File: src/rtl/serial_adder_ctrl.sv
// serial_adder_ctrl: bit-serial add/subtract controller.
// A single full-adder slice (two half-adder stages plus a carry flop) is
// stepped over N-bit operands LSB first, one bit per clock.
// Ports:
//   clk, rst        rising-edge clock, synchronous active-high reset
//   start           operation request, sampled when the block can accept
//   sub             0 = a+b, 1 = a-b (captured with the operands)
//   a, b            N-bit operands (captured at an accepted start)
//   busy            high while the bit-serial pass is running
//   done            one-cycle pulse, s/c/ovf valid from this cycle on
//   s, c, ovf       result, carry out (for sub: 1 = no borrow), signed overflow
module serial_adder_ctrl #(
    parameter int unsigned N = 8
) (
    input  logic         clk,
    input  logic         rst,
    input  logic         start,
    input  logic         sub,
    input  logic [N-1:0] a,
    input  logic [N-1:0] b,
    output logic         busy,
    output logic         done,
    output logic [N-1:0] s,
    output logic         c,
    output logic         ovf
);

    localparam int unsigned CW = (N > 1) ? $clog2(N) : 1;

    typedef enum logic [1:0] {
        IDLE = 2'd0,
        RUN  = 2'd1,
        DONE = 2'd2
    } state_t;

    state_t         state;
    state_t         state_next;

    logic [N-1:0]   a_sr;
    logic [N-1:0]   b_sr;
    logic [N-1:0]   sum_sr;
    logic           carry;
    logic [CW-1:0]  cnt;

    logic           accept_c;
    logic           shift_c;
    logic           last_c;

    logic           p;
    logic           g1;
    logic           g2;
    logic           sbit;
    logic           cnext;

    // State register; busy/done are registered copies of the next state.
    always_ff @(posedge clk) begin
        if (rst) begin
            state <= IDLE;
            busy  <= 1'b0;
            done  <= 1'b0;
        end else begin
            state <= state_next;
            busy  <= (state_next == RUN);
            done  <= (state_next == DONE);
        end
    end

    // Next-state logic. The DONE exit edge also samples start so that
    // back-to-back requests complete at one operation per N+1 cycles.
    always_comb begin
        state_next = state;
        case (state)
            IDLE:    if (start) state_next = RUN;
            RUN:     if (cnt == CW'(N - 1)) state_next = DONE;
            DONE:    state_next = start ? RUN : IDLE;
            default: state_next = IDLE;
        endcase
    end

    // Datapath strobes decoded from the current state.
    always_comb begin
        accept_c = 1'b0;
        shift_c  = 1'b0;
        last_c   = 1'b0;
        case (state)
            IDLE: accept_c = start;
            RUN: begin
                shift_c = 1'b1;
                last_c  = (cnt == CW'(N - 1));
            end
            DONE:    accept_c = start;
            default: ;
        endcase
    end

    // Adder slice: two half-adder stages sharing the carry flop.
    always_comb begin
        p     = a_sr[0] ^ b_sr[0];
        g1    = a_sr[0] & b_sr[0];
        sbit  = p ^ carry;
        g2    = p & carry;
        cnext = g1 | g2;
    end

    // Operand/sum shift registers, carry, counter and held result.
    always_ff @(posedge clk) begin
        if (rst) begin
            a_sr   <= '0;
            b_sr   <= '0;
            sum_sr <= '0;
            carry  <= 1'b0;
            cnt    <= '0;
            s      <= '0;
            c      <= 1'b0;
            ovf    <= 1'b0;
        end else if (accept_c) begin
            // Subtraction is a + ~b + 1: invert b and preset the carry.
            a_sr   <= a;
            b_sr   <= sub ? ~b : b;
            sum_sr <= '0;
            carry  <= sub;
            cnt    <= '0;
        end else if (shift_c) begin
            a_sr   <= a_sr >> 1;
            b_sr   <= b_sr >> 1;
            sum_sr <= {sbit, sum_sr[N-1:1]};
            carry  <= cnext;
            cnt    <= cnt + CW'(1);
            if (last_c) begin
                // Overflow: carry into the sign bit differs from carry out.
                s   <= {sbit, sum_sr[N-1:1]};
                c   <= cnext;
                ovf <= carry ^ cnext;
            end
        end
    end

endmodule

File: config.mk
export PLATFORM = ihp-sg13g2
export DESIGN_NAME = serial_adder_ctrl
export DESIGN_NICKNAME = d
export VERILOG_FILES = /design/src/rtl/serial_adder_ctrl.sv
export SDC_FILE = /design/constraint.sdc
export NUM_CORES = 1
export LEC_CHECK = 0
export ABC_AREA = 0
export BUFFER_PORTS_ARGS = -buffer_cell sg13g2_buf_2
export CAP_MARGIN = 20
export CORE_UTILIZATION = 55
export DETAILED_ROUTE_END_ITERATION = 16
export PLACE_DENSITY = 0.84
export SLEW_MARGIN = 20
export SYNTH_ARGS = -nofsm -noshare
export SYNTH_HDL_FRONTEND = slang
export SYNTH_SLANG_ARGS = --single-unit
File: constraint.sdc
create_clock -name clk -period 1 [get_ports clk]
set_clock_uncertainty 0.05 [all_clocks]
set_input_delay 0.1 -clock clk [delete_from_list [all_inputs] [get_ports clk]]
set_output_delay 0.1 -clock clk [all_outputs]
set_load 0.1 [all_outputs]
File: ihp-sg13g2_excerpts/config.mk
# Excerpt of ihp-sg13g2/config.mk
# The design's config.mk overrides what is set with ?=.
export DONT_USE_CELLS += \
sg13g2_lgcp_1 \
sg13g2_sighold \
sg13g2_slgcp_1 \
sg13g2_dfrbp_2
export MIN_ROUTING_LAYER    ?= Metal2
export MAX_ROUTING_LAYER    ?= Metal5
File: ihp-sg13g2_excerpts/tech.lef
# Excerpt of ihp-sg13g2/lef/sg13g2_tech.lef
LAYER Metal2
  TYPE ROUTING ;
  DIRECTION VERTICAL ;
  PITCH 0.48 ;
  WIDTH 0.20 ;
END Metal2
LAYER Metal3
  TYPE ROUTING ;
  DIRECTION HORIZONTAL ;
  PITCH 0.42 ;
  WIDTH 0.20 ;
END Metal3
LAYER Metal4
  TYPE ROUTING ;
  DIRECTION VERTICAL ;
  PITCH 0.48 ;
  WIDTH 0.20 ;
END Metal4
LAYER Metal5
  TYPE ROUTING ;
  DIRECTION HORIZONTAL ;
  PITCH 0.42 ;
  WIDTH 0.20 ;
END Metal5
# Excerpt of ihp-sg13g2/lef/sg13g2_stdcell.lef
SITE CoreSite
  CLASS CORE ;
  SIZE 0.48 BY 3.78 ;
END CoreSite
File: ihp-sg13g2_excerpts/setRC.tcl
# Excerpt of ihp-sg13g2/setRC.tcl
# kohm/um and pF/um, for estimates until the routed wires are extracted.
set_layer_rc -layer Metal2 -resistance 2.53519E-03 -capacitance 1.69121E-04
set_layer_rc -layer Metal3 -resistance 1.54329E-03 -capacitance 1.82832E-04
set_layer_rc -layer Metal4 -resistance 6.31424E-04 -capacitance 1.66454E-04
set_layer_rc -layer Metal5 -resistance 6.84051E-04 -capacitance 8.57431E-05
set_wire_rc -signal -resistance 2.07259E-03 -capacitance 1.73072E-04
set_wire_rc -clock -resistance 2.48603E-03 -capacitance 1.44812E-04
File: ihp-sg13g2_excerpts/cells.lib
/* An excerpt, not the whole library; the values are those that the flow read. Cells: for some kinds
   of gate, the type with the most instances after synthesis of run 1. It also covers part of the
   worst setup path after synthesis of run 1. Some of that path's arcs have their delay table, with
   only the index points near the path's slews and loads. Of an arc's conditions, only those that
   set its delay on the path are kept. Further tables are examples, with their first few index
   points only. Other cells, attributes and tables are omitted. */
/* ihp-sg13g2/lib/sg13g2_stdcell_typ_1p20V_25C.lib */
library (sg13g2_stdcell_typ_1p20V_25C) {
  delay_model : table_lookup;
  capacitive_load_unit (1,pf);
  leakage_power_unit : "1pW";
  time_unit : "1ns";
  voltage_unit : "1V";
  nom_temperature : 25;
  nom_voltage : 1.2;
  operating_conditions (sg13g2_stdcell_typ_1p20V_25C) {
    process : 1;
    temperature : 25;
    voltage : 1.2;
  }
  power_lut_template (POWER_7x7ds1) {
    variable_1 : input_transition_time;
    variable_2 : total_output_net_capacitance;
  }
  lu_table_template (TIMING_DELAY_7x7ds1) {
    variable_1 : input_net_transition;
    variable_2 : total_output_net_capacitance;
  }
  power_lut_template (passive_POWER_7x1ds1) {
    variable_1 : input_transition_time;
  }
  cell (sg13g2_a21oi_1) {
    area : 9.072;
    cell_leakage_power : 114.477;
    pin (Y) {
      direction : "output";
      function : "!((A1*A2)+B1)";
    }
    pin (A1) {
      direction : "input";
      capacitance : 0.00301392;
    }
    pin (A2) {
      direction : "input";
      capacitance : 0.00304949;
    }
    pin (B1) {
      direction : "input";
      capacitance : 0.00287829;
    }
  }
  cell (sg13g2_buf_8) {
    area : 23.5872;
    pin (X) {
      direction : "output";
      function : "A";
      timing () {
        related_pin : "A";
        timing_sense : positive_unate;
        timing_type : combinational;
        cell_rise (TIMING_DELAY_7x7ds1) {
          index_1 ("0.0186, 0.0966, 0.174, 0.3294");
          index_2 ("0.001, 0.1872");
          values ( \
            "0.0558704, 0.128711", \
            "0.0936785, 0.167695", \
            "0.118276, 0.194256", \
            "0.153844, 0.234287" \
          );
        }
      }
    }
    pin (A) {
      direction : "input";
      capacitance : 0.00856578;
    }
  }
  cell (sg13g2_dfrbpq_1) {
    area : 48.9888;
    cell_leakage_power : 510.516;
    pin (Q) {
      direction : "output";
      function : "IQ";
      timing () {
        related_pin : "CLK";
        timing_sense : non_unate;
        timing_type : rising_edge;
        cell_rise (TIMING_DELAY_7x7ds1) {
          index_1 ("0.0186, 0.0966, 0.174");
          index_2 ("0.108, 0.18");
          values ( \
            "0.456284, 0.655461", \
            "0.494267, 0.693571", \
            "0.519756, 0.718981" \
          );
        }
      }
    }
    pin (CLK) {
      direction : "input";
      capacitance : 0.00276968;
      internal_power () {
        rise_power (passive_POWER_7x1ds1) {
          index_1 ("0.0186, 0.0966");
          values ( \
            "0.0110468, 0.0106605" \
          );
        }
      }
    }
    pin (D) {
      direction : "input";
      capacitance : 0.00141962;
    }
    pin (RESET_B) {
      direction : "input";
      capacitance : 0.00508666;
    }
    ff (IQ,IQN) {
      clear : "RESET_B'";
      clocked_on : "CLK";
      next_state : "D";
    }
  }
  cell (sg13g2_nand2_1) {
    area : 7.2576;
    cell_leakage_power : 81.2456;
    pin (Y) {
      direction : "output";
      function : "!(A*B)";
      internal_power () {
        related_pin : "B";
        rise_power (POWER_7x7ds1) {
          index_1 ("0.0186, 0.0966");
          index_2 ("0.001, 0.0234");
          values ( \
            "0.00191815, 0.00206323", \
            "0.00176814, 0.00192937" \
          );
        }
      }
    }
    pin (A) {
      direction : "input";
      capacitance : 0.00288593;
    }
    pin (B) {
      direction : "input";
      capacitance : 0.00297812;
    }
  }
  cell (sg13g2_nand3_1) {
    area : 9.072;
    pin (Y) {
      direction : "output";
      function : "!(A*B*C)";
      timing () {
        related_pin : "C";
        timing_sense : negative_unate;
        timing_type : combinational;
        cell_fall (TIMING_DELAY_7x7ds1) {
          index_1 ("0.0186, 0.0966");
          index_2 ("0.001, 0.0234, 0.039");
          values ( \
            "0.0571511, 0.192513, 0.285443", \
            "0.0828929, 0.223763, 0.317191" \
          );
        }
      }
    }
    pin (A) {
      direction : "input";
      capacitance : 0.00287977;
    }
    pin (B) {
      direction : "input";
      capacitance : 0.00300949;
    }
    pin (C) {
      direction : "input";
      capacitance : 0.00297917;
    }
  }
  cell (sg13g2_nor2_1) {
    area : 7.2576;
    cell_leakage_power : 82.9235;
    pin (Y) {
      direction : "output";
      function : "!(A+B)";
      timing () {
        related_pin : "B";
        timing_sense : negative_unate;
        timing_type : combinational;
        cell_rise (TIMING_DELAY_7x7ds1) {
          index_1 ("0.0186, 0.0966");
          index_2 ("0.001, 0.0234");
          values ( \
            "0.0354437, 0.167884", \
            "0.0583183, 0.203188" \
          );
        }
      }
    }
    pin (A) {
      direction : "input";
      capacitance : 0.00304068;
    }
    pin (B) {
      direction : "input";
      capacitance : 0.00291906;
    }
  }
  cell (sg13g2_xor2_1) {
    area : 14.5152;
    cell_leakage_power : 184.817;
    pin (X) {
      direction : "output";
      function : "(A^B)";
      timing () {
        related_pin : "B";
        timing_sense : positive_unate;
        timing_type : combinational;
        when : "!A";
        cell_fall (TIMING_DELAY_7x7ds1) {
          index_1 ("0.0186, 0.0966, 0.174");
          index_2 ("0.001, 0.0234, 0.039");
          values ( \
            "0.0809645, 0.141876, 0.177067", \
            "0.112178, 0.174534, 0.210026", \
            "0.133433, 0.197358, 0.233275" \
          );
        }
      }
    }
    pin (A) {
      direction : "input";
      capacitance : 0.00574527;
    }
    pin (B) {
      direction : "input";
      capacitance : 0.00513561;
    }
  }
}
# Word-level counts from Yosys, hierarchy flattened
# Index checks and enable logic that the tools add are counted.
dict set report word_totals {
  ff_bits 42
  inputBits 20
  output_inout_bits 12
  elab_cells 44
}
dict set report classes {
  n_addsub 1
  eq_ne 5
  muxes 14
  bitwise 8
  n_reduce_logical 5
}
# operator n
set op_table {}
lappend op_table {{8-bit two-way mux} 5}
lappend op_table {{8-bit inverter} 1}
lappend op_table {{1-bit two-way mux} 6}
lappend op_table {{2-bit case mux with 3 select lines} 1}
lappend op_table {{2-bit by 1-bit == test with 1-bit output (second input constant)} 2}
lappend op_table {{2-bit == test (second input constant)} 2}
lappend op_table {{2-bit two-way mux} 2}
lappend op_table {{2-bit OR reduction} 2}
lappend op_table {{3-bit by 1-bit adder with 3-bit output (second input constant)} 1}
lappend op_table {{3-bit == test (second input constant)} 1}
lappend op_table {{3-bit AND reduction} 1}
lappend op_table {{1-bit XOR} 3}
lappend op_table {{1-bit bitwise AND} 2}
lappend op_table {{2-bit logical NOT} 1}
lappend op_table {{2-bit nonzero test} 1}
lappend op_table {{1-bit inverter} 1}
lappend op_table {{1-bit bitwise OR} 1}

# Logic depth before layout (Yosys ltp)
# Gate-level depths: netlist of run 1.
dict set report depth {
  word_depth 5
  depth_mapped 5
  ltp_nobuf 4
}

# Worst setup path before layout of run 1
# Ideal clock, no wire load.
dict set report synth_timing {
  path_kind {flip-flop to flip-flop}
  start {register state[0]}
  end {register cnt[2]}
  setup_ns 0.122
  arrival_time_ns 1.079
  required_ns 0.828
  setup_slack_ns -0.251
  stages_incl_launch_ff 6
  n_path_buf 1
  period_less_slack_ns 1.251
  cell_sequence {dfrbpq_1 -> nor2b_2 -> buf_8 -> nand3_1 -> xor2_1 -> nor2_1}
}
dict set report synth_between {
  elab_chain_len 4
  word_cells_on_any_way 7
  classes_between {2 x eq/ne; 2 x mux; 3 x reduce/logical}
}
# element line
set synth_lines {}
lappend synth_lines {{start, declared} 36} ;# state_t state;
lappend synth_lines {{start signal, assigned} 62} ;# state <= state_next;
lappend synth_lines {{2-bit == test or 2-bit logical NOT (tied branches)} 85} ;# case (state)
lappend synth_lines {{2-bit OR reduction (no source line)} --}
lappend synth_lines {{1-bit two-way mux} 85}
lappend synth_lines {{2-bit OR reduction (no source line)} --}
lappend synth_lines {{end signal, assigned} 128} ;# cnt <= cnt + CW'(1);
lappend synth_lines {{end, declared} 43} ;# logic [CW-1:0] cnt;
# Parallel ways exist; a longest one is shown, timed or not.
# A chain may end at the register's enable or synchronous reset.

# Worst setup path in the final report of run 1
dict set report layout_timing {
  start {register cnt[0]}
  end {register s[0]}
}
dict set report layout_between {
  elab_chain_len 3
}
# element line
set layout_lines {}
lappend layout_lines {{3-bit == test} 89} ;# last_c = (cnt == CW'(N - 1));
lappend layout_lines {{1-bit two-way mux} 85}
lappend layout_lines {{3-bit AND reduction (no source line)} --}
lappend layout_lines {{end signal, assigned} 131} ;# s <= {sbit, sum_sr[N-1:1]};
lappend layout_lines {{end, declared} 23} ;# output logic [N-1:0] s,
# No other way between the ends.

# Cells and area after synthesis of run 1, for the excerpt's cell types
# cell n area_um2
set synth_cells_by_type {}
lappend synth_cells_by_type {nand2_1 44 319.3}
lappend synth_cells_by_type {dfrbpq_1 39 1910.6}
lappend synth_cells_by_type {nor2_1 30 217.7}
lappend synth_cells_by_type {a21oi_1 26 235.9}
lappend synth_cells_by_type {xor2_1 9 130.6}
lappend synth_cells_by_type {buf_8 2 47.2}
lappend synth_cells_by_type {nand3_1 2 18.1}
lappend synth_cells_by_type {{other types (16)} 46 509.5}
lappend synth_cells_by_type {total 198 3389.0}

# Slew, load and delay along the worst setup path after synthesis of run 1
# Ideal clock, no wire load.
dict set report synth_path_start {
  path_kind {flip-flop to flip-flop}
  launch_clk_at_ns 0.0000
}
# cell pins edge_in_out input_slew_ns fanout output_load_pF cell_delay_ns
set synth_path_arcs {}
lappend synth_path_arcs {dfrbpq_1 {CLK to Q} {rise to rise} 0.0000 5 0.1139 0.4636}
lappend synth_path_arcs {nor2b_2 {B_N to Y} {rise to rise} 0.4661 3 0.0176 0.2522}
lappend synth_path_arcs {buf_8 {A to X} {rise to rise} 0.1354 10 0.0369 0.1205}
lappend synth_path_arcs {nand3_1 {C to Y} {rise to fall} 0.0368 1 0.0050 0.0879}
lappend synth_path_arcs {xor2_1 {B to X} {fall to fall} 0.0738 1 0.0028 0.1082}
lappend synth_path_arcs {nor2_1 {B to Y} {fall to rise} 0.0478 1 0.0014 0.0465}
dict set report synth_capture {
  arrival_time_ns 1.0788
  required_ns 0.8280
  setup_slack_ns -0.2508
}

==> results of run 1 <==
==> cells in the mapped netlist <==
master,instances
o21ai_1,2
nand2b_2,1
xnor2_1,4
buf_1,4
buf_8,2
nand2_1,44
nor2_1,30
nor2b_2,2
dfrbpq_1,39
buf_4,2
a21oi_1,26
mux2_1,2
buf_2,3
nand3b_1,1
nor4_1,5
nor3_2,1
nor3_1,3
xor2_1,9
nor2_2,2
nand2b_1,5
tiehi,1
nand3_1,2
a22oi_1,8
==> registers in the layout, indices dropped and copies added, names as in the netlist <==
signal  count
sum_sr      7
done        1
s           8
cnt         3
ovf         1
carry       1
c           1
state       1
a_sr        8
b_sr        8
==> metal layers <==
layer	share of wire (%)	up-vias
Metal3	39	38
Metal1	-	844
Metal5	0	-
Metal4	2.6	0
Metal2	58	645
==> placed cells by master (no fill, tap or decap) <==
master	synthesis	final
a21oi_1	26	26
a22oi_1	8	8
buf_1	4	23
buf_2	3	37
buf_4	2	9
buf_8	2	1
dfrbpq_1	39	37
dfrbpq_2	0	2
dlygate4sd3_1	0	1
inv_1	0	1
mux2_1	2	2
nand2_1	44	35
nand2_2	0	9
nand2b_1	5	5
nand2b_2	1	1
nand3_1	2	2
nand3b_1	1	1
nor2_1	30	29
nor2_2	2	3
nor2b_2	2	2
nor3_1	3	3
nor3_2	1	1
nor4_1	5	5
o21ai_1	2	2
tiehi	1	39
xnor2_1	4	4
xor2_1	9	9
==> final cells by class <==
type	count	area (µm²)	area share [%]
flip-flops and latches	39	1910	45.0
repair buffers	57	506	11.9
clock inverters	1	5.44	0.128
clock buffers	14	167	3.93
multi-input cells	147	1380	32.4
tie cells	39	283	6.66
==> power by group through the flow <==
stage | Sequential (µW) | Clock (µW) | Combinational [µW]
final | 2220 | 745 | 272
after global routing | 2220 | 822 | 302
after CTS | 2220 | 759 | 258
after detailed placement | 2250 | 0 | 254
after global placement | 2240 | 0 | 246
after floorplan | 2250 | 0 | 183
==> critical path, delay by kind of cell (launching register included) <==
kind / cells / cell delay [ns]
buffers and inverters: 1 / 0.13
AND/OR/NAND/NOR: 3 / 0.33
flip-flops: 1 / 0.22
AO/OA/AOI/OAI: 1 / 0.08
==> cell families (layout without fill, tap and decap cells) <==
kind of cell / count (synthesis) / in the layout / share of synthesized area (%)
buffers and inverters: 11 / 72 / 3.91
multiplexers: 2 / 2 / 1.07
other: 1 / 39 / 0.214
XOR/XNOR: 13 / 13 / 5.57
AO/OA/AOI/OAI: 36 / 36 / 10.1
AND/OR/NAND/NOR: 96 / 96 / 22.8
flip-flops: 39 / 39 / 56.4
==> how the worst max path moves through the flow <==
stage,start,to
floorplan,state[0],cnt[2]
CTS,done,a_sr[4]
detailed placement,done,a_sr[4]
global route,cnt[0],s[2]
finish,cnt[0],s[0]
global placement,done,a_sr[1]
==> stage by stage <==
stage / setup WS (ns) / setup TNS, ns
2_1_floorplan: -0.0428 / -0.284
3_3_place_gp: 0.0742 / 0
3_5_place_dp: 0.0373 / 0
4_1_cts: 0.0208 / 0
5_1_grt: 0.00484 / 0
6_report: 0.0748 / 0
==> timing repair <==
item | 4_1_cts | 5_1_grt
gates resized for setup | 0 | 5
hold buffers | 1 | 0
setup buffers | 0 | 3
endpoints found under the setup margin | 0 | 15
endpoints found under the hold margin | 1 | 0
==> results_dict.tcl, run 1 <==
set metrics [dict create \
    max_cap_viol_count 0 \
    place_inst 278 \
    p_sw_share_pct 16.8 \
    yosys-top-cells-area "dfrbpq_1 (56%), nand2_1 (9.4%), a21oi_1 (7.0%)" \
    max-vdd-ir-drop_mv 6.90 \
    grt_pass1_wl_mm 9.33 \
    wl_metal4_um 147 \
    finalSetupViolCount 0 \
    io_buffers 31 \
    grtUsagemetal4_pct 0 \
    root_buffer "buf_4" \
    place_area_um2 4020 \
    p_leak_uw 0.121 \
    p_per_area_nw_per_um2 761 \
    reg2reg_to "s[0]" \
    slowest_stage "dfrbpq_1" \
    cp.arrival_ns 0.96 \
    max_stage_delay_ns 0.22 \
    cts.clk_slew.worst_paths_ns 0.04 \
    max_freq_mhz 1080 \
    cts_tree "built" \
    seqPwrFrac_pct 68.6 \
    clockPowerShare_pct 23.0 \
    synth-seq-cells 39 \
    fp.coreArea_um2 5910 \
    clk_path_buf_depth 2 \
    drv_fanout 0 \
    rrSetupSlack_ns 0.07 \
    insertion_delay_ns 0.22 \
    netlist.area_leader.share_pct 56.4 \
    rsz0062_at_grt "false" \
    slew-limit-headroom_pct 91.3 \
    ant_nets 0 \
    n_antenna_cell 0 \
    grtUsagemetal2_pct 18.2 \
    stdcell_count 297 \
    num_vias 1527 \
    clkSinkCount 39 \
    dieHeight_um 114 \
    io_pins 32 \
    finalCriticalPeriod_ns 0.925 \
    r2r_start "cnt[0]" \
    nNetsFinal 313 \
    start_util_pct 57.3 \
    wl_per_cell_um 19.2 \
    dp_hpwl_mm 4.46 \
    end_kind "flip-flop" \
    whs_ns 0.0221 \
    syn_avg_cell_area_um2 17.1 \
    htree_levels 3 \
    via_per_inst 5.14 \
    area_growth_pct 25.4 \
    crit_required_ns 1.04 \
    wl_metal2_mm 3.31 \
    drc_errors 0 \
    num_rows 20 \
    ys_seq_area_share_pct 56.4 \
    r2r_cells 5 \
    cts_buffers 9 \
    hold_class "input pin to flip-flop" \
    hold_end "a_sr[6]" \
    fin_crit_sh_pct 92.5 \
    worstHoldPathCells 3 \
    synth_area_leader_cell "dfrbpq_1" \
    gr-total-overflow 0 \
    hold_viol_final 0 \
    wl_mm 5.70 \
    power_frac_comb_pct 8.4 \
    grt.busiest_layer "Metal2" \
    drtIter0Drc 59 \
    antenna_found_initial 0 \
    grtUsageTotal_pct 6.62 \
    power_uw 3240 \
    p_switching_uw 544 \
    worstHoldStart "a[6]" \
    gp_congestion 0.463 \
    syn_inst 198 \
    status "completed" \
    synth.distinct_cells 23 \
    grt_max_degree 9 \
    grt_pass1_vias 1536 \
    path_max_fanout 6 \
    fp.dieArea_um2 12900 \
    grtUsagemetal3_pct 9.36 \
    utilization_pct 71.9 \
    fin_area_um2 4250 \
    tightest_slew_ns 0.219 \
    p_int_uw 2690 \
    drive_above_1_share_pct 21.9 \
    netlist_area_um2 3390 \
    synth_warnings 1 \
    dr.pass1.iters 4 \
    drv_slew 0 \
    path_cells "nand3_1 > nor2_2 > buf_2 > nand2_1 > a21oi_1" \
    fillCellCount 296 \
    worstSetupPathType "flip-flop to flip-flop" \
    well_tap_count 0 \
    crit_path_start_kind "flip-flop" \
    wl_metal3_mm 2.24 \
    fp.dieW_um 114 \
]
Power figures use the tool's default switching activity.
==> inputs of run 2 (changes only) <==
Settings changed: PLACE_DENSITY 0.84 to 0.77.
==> run 2 against run 1 <==
  * Via count down 2.1%
  * Cell area is 0.68% higher
  * Clock power is essentially flat
  * Die area is the same
  * Flip-flop and latch count did not move
  * Critical path depth unchanged
  * Largest cell class unchanged
==> results_dict.tcl, run 2 (synthesis results as in run 1) <==
set metrics [dict create \
    status "completed" \
    path_max_fanout 5 \
    slowest_stage "dfrbpq_1" \
    grt_pass1_wl_mm 9.06 \
    insertion_delay_ns 0.22 \
    antenna_found_initial 0 \
    well_tap_count 0 \
    fp.dieW_um 114 \
    gp_congestion 0.455 \
    crit_required_ns 1.05 \
    clk_path_buf_depth 2 \
    dr.pass1.iters 4 \
    tightest_slew_ns 0.219 \
    num_vias 1495 \
    cp.arrival_ns 0.97 \
    crit_path_start_kind "flip-flop" \
    layout_common_cells "tiehi (39), dfrbpq_1 (37), buf_2 (37), nand2_1 (35), nor2_1 (29)" \
    wl_mm 5.59 \
    drtIter0Drc 65 \
    grtUsageTotal_pct 6.46 \
    io_pins 32 \
    end_kind "flip-flop" \
    wl_per_cell_um 18.9 \
    start_util_pct 57.3 \
    fp.dieArea_um2 12900 \
    max-vdd-ir-drop_mv 6.03 \
    n_antenna_cell 0 \
    fp.coreArea_um2 5910 \
    p_per_area_nw_per_um2 757 \
    drive_above_1_share_pct 23.3 \
    gr-total-overflow 0 \
    place_inst 276 \
    grt_pass1_vias 1544 \
    dieHeight_um 114 \
    slew-limit-headroom_pct 91.3 \
    final_common_cell "tiehi" \
    max_stage_delay_ns 0.21 \
    cts.clk_slew.worst_paths_ns 0.05 \
    finalCriticalPeriod_ns 0.916 \
    hold_viol_final 0 \
    cts_buffers 9 \
    max_freq_mhz 1090 \
    fin_area_um2 4280 \
    rsz0062_at_grt "false" \
    power_uw 3240 \
    cts_tree "built" \
    root_buffer "buf_4" \
    utilization_pct 72.4 \
    io_buffers 31 \
    htree_levels 3 \
    nNetsFinal 312 \
    path_cells "nand3_1 > nand2b_1 > buf_4 > nand2_1 > a21oi_1" \
    area_growth_pct 26.3 \
    drv_fanout 0 \
    grt_max_degree 9 \
    ant_nets 0 \
    max_cap_viol_count 0 \
    setup_slack_ns 0.0843 \
    place_area_um2 4040 \
    finalSetupViolCount 0 \
    stdcell_count 296 \
    hold_class "input pin to flip-flop" \
    worstSetupPathType "flip-flop to flip-flop" \
    worstHoldPathCells 3 \
    num_rows 20 \
    drc_errors 0 \
    dp_hpwl_mm 4.25 \
    drv_slew 0 \
    reg.largest.list "a_sr x8, b_sr x8, s x8" \
    pre_cts_slack_ns 0.0450 \
    fin_crit_sh_pct 91.6 \
    via_per_inst 5.05 \
    clkSinkCount 39 \
    p_leak_uw 0.122 \
    r2r_cells 5 \
]
-- run 2: timing repair --
| item | in CTS | in global routing |
|---|---|---|
| hold buffers | 2 | 0 |
| setup buffers | 0 | 3 |
| hold endpoints to repair | 4 | 0 |
| gates resized for setup | 0 | 4 |
| setup endpoints to repair | 0 | 22 |
-- run 2: worst max-delay path: cells and delay by family (launching register included) --
kind / cells / cell delay, ns
AO/OA/AOI/OAI: 1 / 0.06
buffers and inverters: 1 / 0.13
flip-flops: 1 / 0.21
AND/OR/NAND/NOR: 3 / 0.36
-- run 2: metrics by stage --
stage / setup TNS, ns / hold WS (ns)
2_1_floorplan: -0.284 / 0.151
3_3_place_gp: 0 / 0.216
3_5_place_dp: 0 / 0.219
4_1_cts: 0 / 0.0118
5_1_grt: 0 / 0.000505
6_report: 0 / 0.0174
-- run 2: area by class of cell --
| type | count | area [µm²] |
|---|---|---|
| flip-flops and latches | 39 | 1910 |
| fillers | 290 | 1630 |
| multi-input cells | 147 | 1380 |
| repair buffers | 56 | 530 |
| tie cells | 39 | 283 |
| clock buffers | 14 | 167 |
| clock inverters | 1 | 5.44 |
-- run 2: power breakdown --
part           internal [µW]  switching, µW  total [µW]
sequential              2190           28.9        2220
combinational            119            156         275
clock                    389            356         745
-- run 2: path summary, 6_finish.rpt --
kind / startpoint / end / slack (ns)
worst max register to register: cnt[1] / s[2] / 0.08
worst max-delay path: cnt[1] / s[2] / 0.08
worst min-delay path: a[6] / a_sr[6] / 0.02
worst min register to register: s[5] / s[5] / 0.24
-- run 2: metal layers --
metal	GRT usage (%)	routed length (µm)	part of all wire (%)	up-vias
Metal1	-	-	-	842
Metal2	16.7	3220	58	643
Metal3	9.93	2310	41	10
Metal4	0	55	0.98	0
Metal5	0	0	0	-
==> inputs of run 3 (changes only) <==
Settings changed: CORE_ASPECT_RATIO set to 0.75.
==> run 3 against run 2 <==
  * Maximum frequency decreased by 1.4%
  * Via count grew 1.2%
  * Clock-buffer cell count unchanged
  * Worst setup slack lost 0.013 ns
  * Combinational power hardly changed
  * Sequential share of layout area shrank 0.13 points
  * Clock power is 2% lower
  * Largest power group unchanged
  * Flip-flop and latch count is the same
  * Largest cell class unchanged
  * First-iteration DRC count rose by 20%
  * Final cell count grew 0.68%
  * Global-route usage up 0.14 points
  * Non-clock buffer count is 2 higher
==> results_dict.tcl, run 3 (synthesis results as in run 1) <==
set metrics [dict create \
    dp_hpwl_mm 4.43 \
    gr-total-overflow 0 \
    power_uw 3230 \
    fin_crit_sh_pct 92.9 \
    max-vdd-ir-drop_mv 5.75 \
    grt_pass1_vias 1596 \
    start_util_pct 58.4 \
    finalSetupViolCount 0 \
    layout_common_cells "tiehi (39), dfrbpq_1 (37), nand2_1 (35), buf_2 (35), nor2_1 (29)" \
    path_max_fanout 6 \
    hold_viol_final 0 \
    wl_metal4_um 94 \
    max_freq_mhz 1080 \
    drv_fanout 0 \
    insertion_delay_ns 0.22 \
    max_cap_viol_count 0 \
    wl_per_cell_um 19.1 \
    p_per_area_nw_per_um2 752 \
    n_antenna_cell 0 \
    r2r_start "done" \
    io_pins 32 \
    htree_levels 3 \
    tightest_slew_ns 0.219 \
    crit_path_start_kind "flip-flop" \
    rrSetupSlack_ns 0.07 \
    clk_path_buf_depth 2 \
    fp.coreArea_um2 5800 \
    end_kind "flip-flop" \
    hold_class "input pin to flip-flop" \
    wl_metal2_mm 3.06 \
    final-seq-area_um2 1910 \
    worstSetupPathType "flip-flop to flip-flop" \
    place_inst 276 \
    drv_slew 0 \
    multi_input_area_um2 1380 \
    grtUsageTotal_pct 6.61 \
    cts_tree "built" \
    fillCellCount 270 \
    clkSinkCount 39 \
    wl_metal3_mm 2.55 \
    gp_congestion 0.467 \
    stdcell_count 298 \
    worstHoldStart "a[4]" \
    startpoint "done" \
    utilization_pct 74.0 \
    area_growth_pct 26.7 \
    slew-limit-headroom_pct 91.3 \
    cts_buffers 9 \
    p_leak_uw 0.116 \
    fp.dieArea_um2 12900 \
    well_tap_count 0 \
    ant_nets 0 \
    nNetsFinal 314 \
    grt_pass1_wl_mm 9.45 \
    final_common_cell "tiehi" \
    wl_mm 5.70 \
    dr.pass1.iters 4 \
    num_vias 1513 \
    fin_area_um2 4290 \
    via_per_inst 5.08 \
    grt_max_degree 9 \
    root_buffer "buf_4" \
    drtIter0Drc 78 \
    drive_above_1_share_pct 22.1 \
    fp.dieW_um 126 \
    reg.largest.list "a_sr x8, b_sr x8, s x8" \
    io_buffers 31 \
    place_area_um2 4020 \
    antenna_found_initial 0 \
    cts.clk_slew.worst_paths_ns 0.04 \
    finalCriticalPeriod_ns 0.929 \
    num_rows 17 \
    drc_errors 0 \
    crit_required_ns 1.02 \
    cp.arrival_ns 0.95 \
    dieHeight_um 103 \
    status "completed" \
    rsz0062_at_grt "false" \
]
-- run 3: path summary, 6_finish.rpt --
| check | to | depth (start not counted) |
|---|---|---|
| min | a_sr[4] | 3 |
| max reg2reg | a_sr[2] | 5 |
| max | a_sr[2] | 5 |
| min reg2reg | s[1] | 2 |
-- run 3: what timing repair did --
action                     CTS  global route
hold buffers                 2             1
setup endpoints to repair    0            21
hold endpoints to repair     3             1
gates resized for setup      0             5
setup buffers                0             4
-- run 3: worst max-delay path: stages, from the launching register on --
cell and delay (ns):
dfrbpq_2 0.21, nand2b_1 0.11, buf_4 0.13, buf_2 0.09
nor2_1 0.05, nor4_1 0.15
-- run 3: power breakdown --
part	switching (µW)	internal, µW
sequential	30.0	2190
combinational	157	117
clock	345	389
-- run 3: routing by layer --
| layer | share of wire [%] | vias to the layer above | global-route usage [%] |
|---|---|---|---|
| Metal3 | 45 | 20 | 10.4 |
| Metal5 | 0 | - | 0 |
| Metal4 | 1.7 | 0 | 0 |
| Metal2 | 54 | 644 | 16.9 |
| Metal1 | - | 849 | - |
-- run 3: layout make-up --
class                      count  area share (%)
clock buffer                  14            3.89
clock inverter                 1           0.127
multi-input combinational    147            32.2
sequential                    39            44.6
tie                           39            6.59
timing repair buffer          58            12.6
-- run 3: per-stage QoR --
step / TNS [ns] / hold WS [ns] / worst slack, ns
final: 0 / 0.0247 / 0.0713
after global routing: 0 / 0.00138 / 0.00970
after CTS: 0 / 0.0146 / 0.0324
after global placement: 0 / 0.218 / 0.0506
after floorplan: -0.284 / 0.151 / -0.0428
after detailed placement: 0 / 0.217 / 0.0402
